File: src/rtl/math_divider_result_bcd.sv
// rtl/math_divider_result_bcd.sv - shift-add-3 binary-to-BCD converter for array divider results
// Optional divide-by-zero short-cut enabled by defining MATH_DIVIDER_DIV0_CHECK_EN.
module math_divider_result_bcd #(
  parameter int xWIDTH = 8,
  parameter int yWIDTH = 4,
  parameter int DIGITS = 3
) (
  input  logic                clk,
  input  logic                rst_n,
  input  logic                in_valid,
  output logic                in_ready,
  input  logic [xWIDTH-1:0]   q,
  input  logic [yWIDTH:0]     r,
  input  logic [yWIDTH-1:0]   y,
  output logic                out_valid,
  input  logic                out_ready,
  output logic [4*DIGITS-1:0] bcd,
  output logic [yWIDTH:0]     rem,
  output logic                div0
);

  localparam int CW = $clog2(xWIDTH + 1);
  localparam int BW = 4 * DIGITS;

  typedef enum logic [1:0] {IDLE, SHIFT, DONE} state_t;

  state_t              state_q, state_d;
  logic [CW-1:0]       cnt_q, cnt_d;
  logic [xWIDTH-1:0]   sr_q, sr_d;
  logic [BW-1:0]       acc_q, acc_d, acc_adj;
  logic [yWIDTH:0]     rem_q, rem_d;
  logic                div0_q, div0_d;

`ifndef MATH_DIVIDER_DIV0_CHECK_EN
  logic unused_y;
  assign unused_y = ^y;
`endif

  always_comb begin
    acc_adj = acc_q;
    for (int i = 0; i < DIGITS; i++) begin
      if (acc_q[4*i +: 4] >= 4'd5) begin
        acc_adj[4*i +: 4] = acc_q[4*i +: 4] + 4'd3;
      end
    end
  end

  // SHIFT runs one extra cycle with cnt_q == 0 before moving to DONE.
  always_comb begin
    state_d = state_q;
    cnt_d   = cnt_q;
    sr_d    = sr_q;
    acc_d   = acc_q;
    rem_d   = rem_q;
    div0_d  = div0_q;
    case (state_q)
      IDLE: begin
        if (in_valid) begin
          sr_d    = q;
          rem_d   = r;
          acc_d   = '0;
          div0_d  = 1'b0;
          cnt_d   = CW'(xWIDTH);
          state_d = SHIFT;
`ifdef MATH_DIVIDER_DIV0_CHECK_EN
          if (y == '0) begin
            acc_d   = {BW{1'b1}};
            div0_d  = 1'b1;
            cnt_d   = '0;
            state_d = DONE;
          end
`endif
        end
      end
      SHIFT: begin
        if (cnt_q == '0) begin
          state_d = DONE;
        end else begin
          {acc_d, sr_d} = {acc_adj[BW-2:0], sr_q, 1'b0};
          cnt_d         = cnt_q - CW'(1);
        end
      end
      DONE: begin
        if (out_ready) begin
          state_d = IDLE;
        end
      end
      default: state_d = IDLE;
    endcase
  end

  always_ff @(posedge clk or negedge rst_n) begin
    if (!rst_n) begin
      state_q <= IDLE;
      cnt_q   <= '0;
      sr_q    <= '0;
      acc_q   <= '0;
      rem_q   <= '0;
      div0_q  <= 1'b0;
    end else begin
      state_q <= state_d;
      cnt_q   <= cnt_d;
      sr_q    <= sr_d;
      acc_q   <= acc_d;
      rem_q   <= rem_d;
      div0_q  <= div0_d;
    end
  end

  assign in_ready  = (state_q == IDLE);
  assign out_valid = (state_q == DONE);
  assign bcd       = acc_q;
  assign rem       = rem_q;
`ifdef MATH_DIVIDER_DIV0_CHECK_EN
  assign div0      = div0_q;
`else
  assign div0      = 1'b0;
`endif

endmodule

File: config.mk
export PLATFORM = asap7
export DESIGN_NAME = math_divider_result_bcd
export DESIGN_NICKNAME = d
export VERILOG_FILES = /design/src/rtl/math_divider_result_bcd.sv
export SDC_FILE = /design/constraint.sdc
export NUM_CORES = 1
export LEC_CHECK = 0
export ABC_CLOCK_PERIOD_IN_PS = 340
export BUFFER_PORTS_ARGS = -buffer_cell BUFx2_ASAP7_75t_R
export CORE_AREA = 1 1 8.1 8.3
export CORNER = WC
export DETAILED_ROUTE_END_ITERATION = 12
export DIE_AREA = 0 0 9.1 9.3
export PLACE_DENSITY = 0.76
export SYNTH_ARGS = -nofsm -noshare
export SYNTH_HDL_FRONTEND = slang
export SYNTH_SLANG_ARGS = --single-unit
File: constraint.sdc
# times in ps, capacitances in fF
create_clock -name clk -period 340 [get_ports clk]
set_input_delay 68 -clock clk [delete_from_list [all_inputs] [get_ports clk]]
set_output_delay 68 -clock clk [all_outputs]
set_load 2 [all_outputs]
==> results of run 1 <==
==> power breakdown <==
group / internal (uW) / switching, uW
clock network: 25.7 / 26.8
registers: 138 / 21.8
logic: 162 / 155
total: 325 / 204
==> placed cells by master, fill, tap and decap left out, types with 7 or more instances in the layout <==
cell type and instances:
OR3x1 10, DFFASRHQNx1 31, BUFx2 66, BUFx3 7, AOI21x1 8, AO32x1 14
AO21x1 15, AND2x2 9, INVx1 30, TIEHIx1 31
==> metal layers <==
metal / track usage / vias up / part of all wire
M1: - / 725 / -
M2: 0.1496 / 1026 / 0.34
M3: 0.1217 / 131 / 0.48
M4: 0.03421 / 28 / 0.13
M5: 0.03053 / 0 / 0.047
M6: 0 / 0 / 0
M7: 0 / - / 0
==> registers in the layout (all words and copies together) (netlist names) <==
register	cells
cnt_q	4
sr_q	8
rem	5
state_q	2
bcd	12
==> cells in the mapped netlist (all sizes together) <==
master,count
INV,32
DFFASRHQN,31
AO21,15
AO32,14
BUF,14
AND2,12
OR3,10
AOI21,8
AND4,5
NAND2,5
OA211,5
OAI21,5
AND3,3
AO221,2
XNOR2,2
NOR2,1
NOR3,1
OA21,1
OR4,1
TIEHI,1
TIELO,1
==> what timing repair did <==
action | 4_1_cts | 5_1_grt
pin swaps | 2 | 0
setup buffers | 15 | 9
endpoints found under the setup margin | 20 | 22
gates resized for setup | 13 | 1
==> logic make-up after synthesis <==
group,share of synthesized area
xor gates and xnor gates,0.01337
DFF,0.4897
AOI/OAI and AO/OA,0.2278
and+or+nand+nor,0.1507
other,0.003645
buffers and inverters,0.1148
==> cell type report <==
type,instances,share of cell area
Multi-Input combinational cell,90,0.2978
Sequential cell,31,0.3692
Tie cell,32,0.04398
Tap cell,52,0.04764
Clock buffer,8,0.02245
Timing Repair Buffer,70,0.1727
Inverter,32,0.04627
==> worst max-delay path by stage <==
stage                         end  cells past startpoint              startpoint
6_report                out_valid                      3  state_q[0]$_DFFE_PN0P_
5_1_grt                 out_valid                      3  state_q[0]$_DFFE_PN0P_
4_1_cts                 out_valid                      3  state_q[0]$_DFFE_PN0P_
3_5_place_dp   bcd[0]$_DFFE_PN0P_                      5    cnt_q[3]$_DFFE_PN0P_
3_3_place_gp   bcd[0]$_DFFE_PN0P_                      5    cnt_q[3]$_DFFE_PN0P_
2_1_floorplan  bcd[3]$_DFFE_PN0P_                      6    cnt_q[0]$_DFFE_PN0P_
==> through the flow <==
stage	utilization	hold WS, ps
after floorplan	-	39.75
after global placement	0.5863	82.39
after detailed placement	0.5863	82.89
after CTS	0.6274	18.05
after global routing	0.6409	14.02
final	0.6409	20.68
==> key figures, run 1 <==
Place
  – # port buffers: 35
  – Placed cell areas: 29.12 um2
  – Detailed placement HPWL: 308.1 um
  – GPL Wtd Cong: 0.5349
  – Placed cells: 284
  – DP Worst Slack: -0.05543 ps

Cells and area
  – Final Instance Count excl. Fillers: 315
  – Storage cell area: 11.75 um2
  – Multi-input gate area: 9.477 um2
  – # nets final: 283
  – Synth-to-Final Area Change: 32.62%
  – FILL cells: about 300
  – Ant diodes: 0
  – Finished Cell Area: 31.83 um2
  – Share of layout cells above drive strength 1: 0.3954

Worst setup path
  – R2R Setup Slk: -7 ps
  – Slowest-stage cell, CP: DFFASRHQNx1
  – Worst-path fanout max: 3
  – Critical-path cell list: BUFx3 > AND2x4 > BUFx6f
  – Critical Path Source Type: flop
  – Critical path required time: 272 ps
  – Crit path DAT: 282 ps
  – Worst Reg-to-Reg Cells: 5
  – Crit path largest cell delay: 112 ps
  – Reg-to-Reg End: sr_q[5]$_DFFE_PN0P_
  – Crit Path Class: flop to primary output
  – Setup crit end kind: primary output
  – Top delay family on crit path: flip-flops
  – Reg2reg start: state_q[0]$_DFFE_PN0P_
  – Crit path buffers/inverters: 2

Synthesis
  – Share of the synthesized area in the top cell type: 0.4897
  – Register area share after synthesis: 0.4897
  – Cell count after synthesis: 169
  – Synth cell types: 27
  – Yosys warns: 1
  – Syn_area_per_cell: 0.1420 um2
  – #FFs+latches synth: 31
  – Cell taking the most area after synthesis: DFFASRHQNx1
  – Top post-synthesis cells by area: DFFASRHQNx1 (49%), AO32x1 (6.8%), INVx1 (5.7%)
  – Mapped Area: 24.00 um2

Global routing
  – Vias in the first global route: ~1.8k
  – Grt ovf: 0
  – Total GRT Usage: 0.06769
  – Largest net degree at the start of global routing: 32
  – Global-route wire length before repair: 730 um

Clocking
  – Deepest clock path buffer count: 2
  – Sinks on Clock Net: 31
  – Root buf cell: BUFx2
  – Cts bufs inserted: 5
  – Worst-Skew Late Latency: 75 ps
  – Hold_buf cts: 0
  – H-tree depth: 2
  – CTS tree: done
  – CTS clk-pin slew, worst paths: approximately 44 ps

Drt
  – M4 WL: 57 um
  – TritonRoute pass-1 iters: 3
  – Post-route ant nets: 0
  – Via count: around 1.9k
  – Routed vias/inst: between 6 and 7
  – Total wire length: 447 um
  – Routed wire per std cell: ~1.4 um
  – M2 WL: about 150 um
  – # DRC: 0
  – Routed wl M3: 215 um
  – Initial DRC Count: 30

Die
  – Die area: 84.63 um2
  – Row cnt: 26
  – Die Wd: 9.100 um
  – Die H: 9.300 um
  – I/O pin total: 41
  – Starting Density: 0.4833
  – CORE AREA: around 50 um2

Timing
  – Final Hold Vio Count: 0
  – Slew margin rel.: 0.3554
  – Final Slew Violations: 0
  – Period Utilization, post-route: 1.028
  – RSZ-0062 raised after global routing: true
  – Measured slew at the worst slew-check pin: a little over 200 ps
  – Setup_tns: -46.04 ps
  – Setup ws final: -9.593 ps
  – Minimum clock period: between 300 and 400 ps
  – Clk_skew: 7.364 ps
  – F_max: ~2900 MHz
  – Final setup violating endpoints: 9

Pwr
  – Design Power: 529.4 uW
  – Cell Pwr Density: 16,630 mW/mm2
  – Leakage: 0.3069 uW
  – VDD IR max: approximately 4800 uV

Status
  – Violated checks: setup timing
  – Status: finished, violations left

Run
  – Max cap viols: 0

Worst hold path
  – Hold Startpoint: q[0]
  – Min-delay worst type: input port to flop
  – Hold EP: sr_q[0]$_DFFE_PN0P_
  – Hold Path Stages: 2
(Power assumes the default switching activity.)
==> run 2, diff against run 1 <==
--- a/config.mk
+++ b/config.mk
@@ -5,12 +5,13 @@
 export SDC_FILE = /design/constraint.sdc
 export NUM_CORES = 1
 export LEC_CHECK = 0
+export ABC_AREA = 1
 export ABC_CLOCK_PERIOD_IN_PS = 340
 export BUFFER_PORTS_ARGS = -buffer_cell BUFx2_ASAP7_75t_R
-export CORE_AREA = 1 1 8.1 8.3
+export CORE_AREA = 1 1 8.8 9
 export CORNER = WC
 export DETAILED_ROUTE_END_ITERATION = 12
-export DIE_AREA = 0 0 9.1 9.3
+export DIE_AREA = 0 0 9.8 10
 export PLACE_DENSITY = 0.76
 export SYNTH_ARGS = -nofsm -noshare
 export SYNTH_HDL_FRONTEND = slang
==> run 2 against run 1 <==
  * Synthesized cell count grew 16%
  * Wire length is 11% higher
  * Total power rose by 20%
  * First-iteration DRC count increased by 23%
  * Sequential power fell by 6%
  * Clock power up 13%
  * Largest cell class is now multi-input combinational cells
  * Final cell count up 11%
  * Via count up 1.8%
  * The run still ends with setup timing unresolved
  * Highest routed layer unchanged
  * Final area grew 21%
==> key figures, run 2 <==
Clocking
  – Root buf cell: BUFx2
  – Deepest clock path buffer count: 2
  – H-tree depth: 2
  – CTS clk-pin slew, worst paths: 49 ps
  – Cts bufs inserted: 5
  – Sinks on Clock Net: 31
  – CTS tree: done
  – Worst-Skew Late Latency: 78 ps

Die
  – Row cnt: 29
  – I/O pin total: 41
  – Die area: 98.00 um2
  – CORE AREA: 60.46 um2
  – Die Wd: around 9.8 um
  – Die H: about 10 um
  – Starting Density: 0.4902

Global routing
  – Largest net degree at the start of global routing: 32
  – Global routing usage on M3: 0.1396
  – Routing usage on M4: 0.02424
  – Global-route wire length before repair: 847 um
  – Total GRT Usage: 0.06773
  – M2 Usage GRT: 0.1410
  – Vias in the first global route: 1,916
  – Gr busiest metal: M2
  – Grt ovf: 0

Pwr
  – Cell Pwr Density: 16,460 mW/mm2
  – VDD IR max: between 4000 and 5000 uV
  – Leakage: approximately 0.37 uW

Place
  – Placed cell areas: about 36 um2
  – # port buffers: 35
  – Detailed placement HPWL: 367.1 um
  – Placed cells: 324
  – GPL Wtd Cong: about 0.52
  – DP Worst Slack: 3.539 ps

Cells and area
  – Most frequent cells in the layout: BUFx2 (63), DFFASRHQNx1 (31), TIEHIx1 (31)
  – Finished Cell Area: 38.56 um2
  – Synth-to-Final Area Change: 30.10%
  – Util after Layout: 0.6378
  – Max reg flops: 12
  – Commonest non-fill, non-tap cell in the layout: BUFx2
  – Share of layout cells above drive strength 1: 0.3993
  – # nets final: 313
  – Ant diodes: 0
  – Final Instance Count excl. Fillers: around 350

Timing
  – RSZ-0062 raised after global routing: true
  – Hold Slack: 9.931 ps
  – Period Utilization, post-route: 1.046
  – Final setup violating endpoints: 18
  – Measured slew at the worst slew-check pin: 216.4 ps
  – Slew margin rel.: 0.3236
  – Setup ws final: -15.57 ps
  – Minimum clock period: 355.6 ps
  – Final Hold Vio Count: 0
  – F_max: 2812 MHz
  – Clk_skew: 8.254 ps
  – Final Slew Violations: 0

Drt
  – M2 WL: 186 um
  – Via count: approximately 2k
  – Routed wire per std cell: 1.407 um
  – Total wire length: 494 um
  – Post-route ant nets: 0
  – TritonRoute pass-1 iters: 3
  – # DRC: 0
  – Initial DRC Count: 37
  – M4 WL: 33 um
  – Routed vias/inst: 5.538
  – Routed wl M3: 257 um

Synthesis
  – Syn_area_per_cell: 0.1512 um2
  – #FFs+latches synth: 31
  – Cell count after synthesis: between 150 and 200
  – Top post-synthesis cells by area: DFFASRHQNx1 (40%), NAND3x2 (9.8%), OAI21x1 (8.7%)
  – Cell taking the most area after synthesis: DFFASRHQNx1
  – Post-synth top cells: INVx1 (33), DFFASRHQNx1 (31), OAI21x1 (22)
  – Mapped Area: 29.64 um2
  – Register area share after synthesis: 0.3965
  – Synth cell types: 29
  – Most instantiated library cell after synthesis: INVx1
  – Ys flop type: DFFASRHQNx1
  – Share of the synthesized area in the top cell type: 0.3965
  – Yosys warns: 1
  – Async set-or-reset flop fraction in the synthesized netlist: 1.000

Run
  – Max cap viols: 0

Status
  – Violated checks: setup timing
  – Status: finished, violations left

Worst setup path
  – Worst-path fanout max: 3
  – Critical path required time: 272 ps
  – Critical Path Source Type: flop
  – Slowest-stage cell, CP: DFFASRHQNx1
  – Crit path buffers/inverters: 2
  – Crit path top cell by count: BUFx6f
  – Setup crit end kind: primary output
  – Crit Path Class: flop to primary output
  – Critical-path cell list: AND2x2 > BUFx6f > BUFx6f
  – Top delay family on crit path: flip-flops
  – Crit path DAT: 288 ps
  – Crit path largest cell delay: 109 ps

Worst hold path
  – Min-delay worst type: input port to flop
[run 2: cells by family after synthesis]
family | Yosys count | share of synthesized area
xor+xnor | 6 | 0.03246
simple gates | 51 | 0.2474
buf+inv | 50 | 0.1062
compound gates | 56 | 0.2145
flops | 31 | 0.3965
other cells | 2 | 0.002951
[run 2: per-layer routing]
layer	vias up	share of wire
M7	-	0
M6	0	0
M5	0	0.034
M4	19	0.067
M3	77	0.52
M2	1073	0.38
M1	775	-
[run 2: per-stage QoR]
step           total power (uW)  TNS [ps]
3_3_place_gp              529.7         0
2_1_floorplan             471.1    -450.6
6_report                  634.7    -167.1
3_5_place_dp              534.0         0
4_1_cts                   618.7    -220.0
5_1_grt                   663.5    -471.9
[run 2: final cells by class]
type	count	area (um2)
fillers	335	21.90
multi-input cells	113	14.65
flip-flops and latches	31	11.75
repair buffers	73	6.444
inverters	36	1.808
well taps	58	1.691
tie cells	32	1.400
clock buffers	7	0.7436
clock inverters	1	0.07290
[run 2: worst min-delay path: cells and delay by family]
kind | cells | cell delay, ps
AOI/OAI and AO/OA | 1 | 13
buffers and inverters | 2 | 35
[run 2: final timing paths]
kind | slack, ps | cells past startpoint | to | from
hold reg to reg | 81 | 1 | bcd[0]$_DFFE_PN0P_ | sr_q[7]$_DFFE_PN0P_
min in group asynchronous | 19 | 1 | bcd[10]$_DFFE_PN0P_ | rst_n
hold / removal | 10 | 3 | sr_q[0]$_DFFE_PN0P_ | q[0]
setup reg to reg | -15 | 8 | sr_q[7]$_DFFE_PN0P_ | state_q[1]$_DFFE_PN0P_
setup / recovery | -16 | 3 | in_ready | state_q[1]$_DFFE_PN0P_
max in group asynchronous | 262 | 1 | bcd[3]$_DFFE_PN0P_ | rst_n
[run 2: where the power goes]
part | switching [uW] | leakage (uW) | internal (uW)
Clock | 29.2 | 0.0133 | 30.0
Combinational | 236 | 0.286 | 190
Sequential | 19.3 | 0.0687 | 130
Total | 284 | 0.368 | 350
[run 2: timing repair]
| action | in CTS | in global routing |
|---|---|---|
| gates resized for setup | 11 | 15 |
| pin swaps | 0 | 1 |
| hold buffers | 0 | 0 |
| setup endpoints to repair | 19 | 33 |
| setup buffers | 11 | 8 |
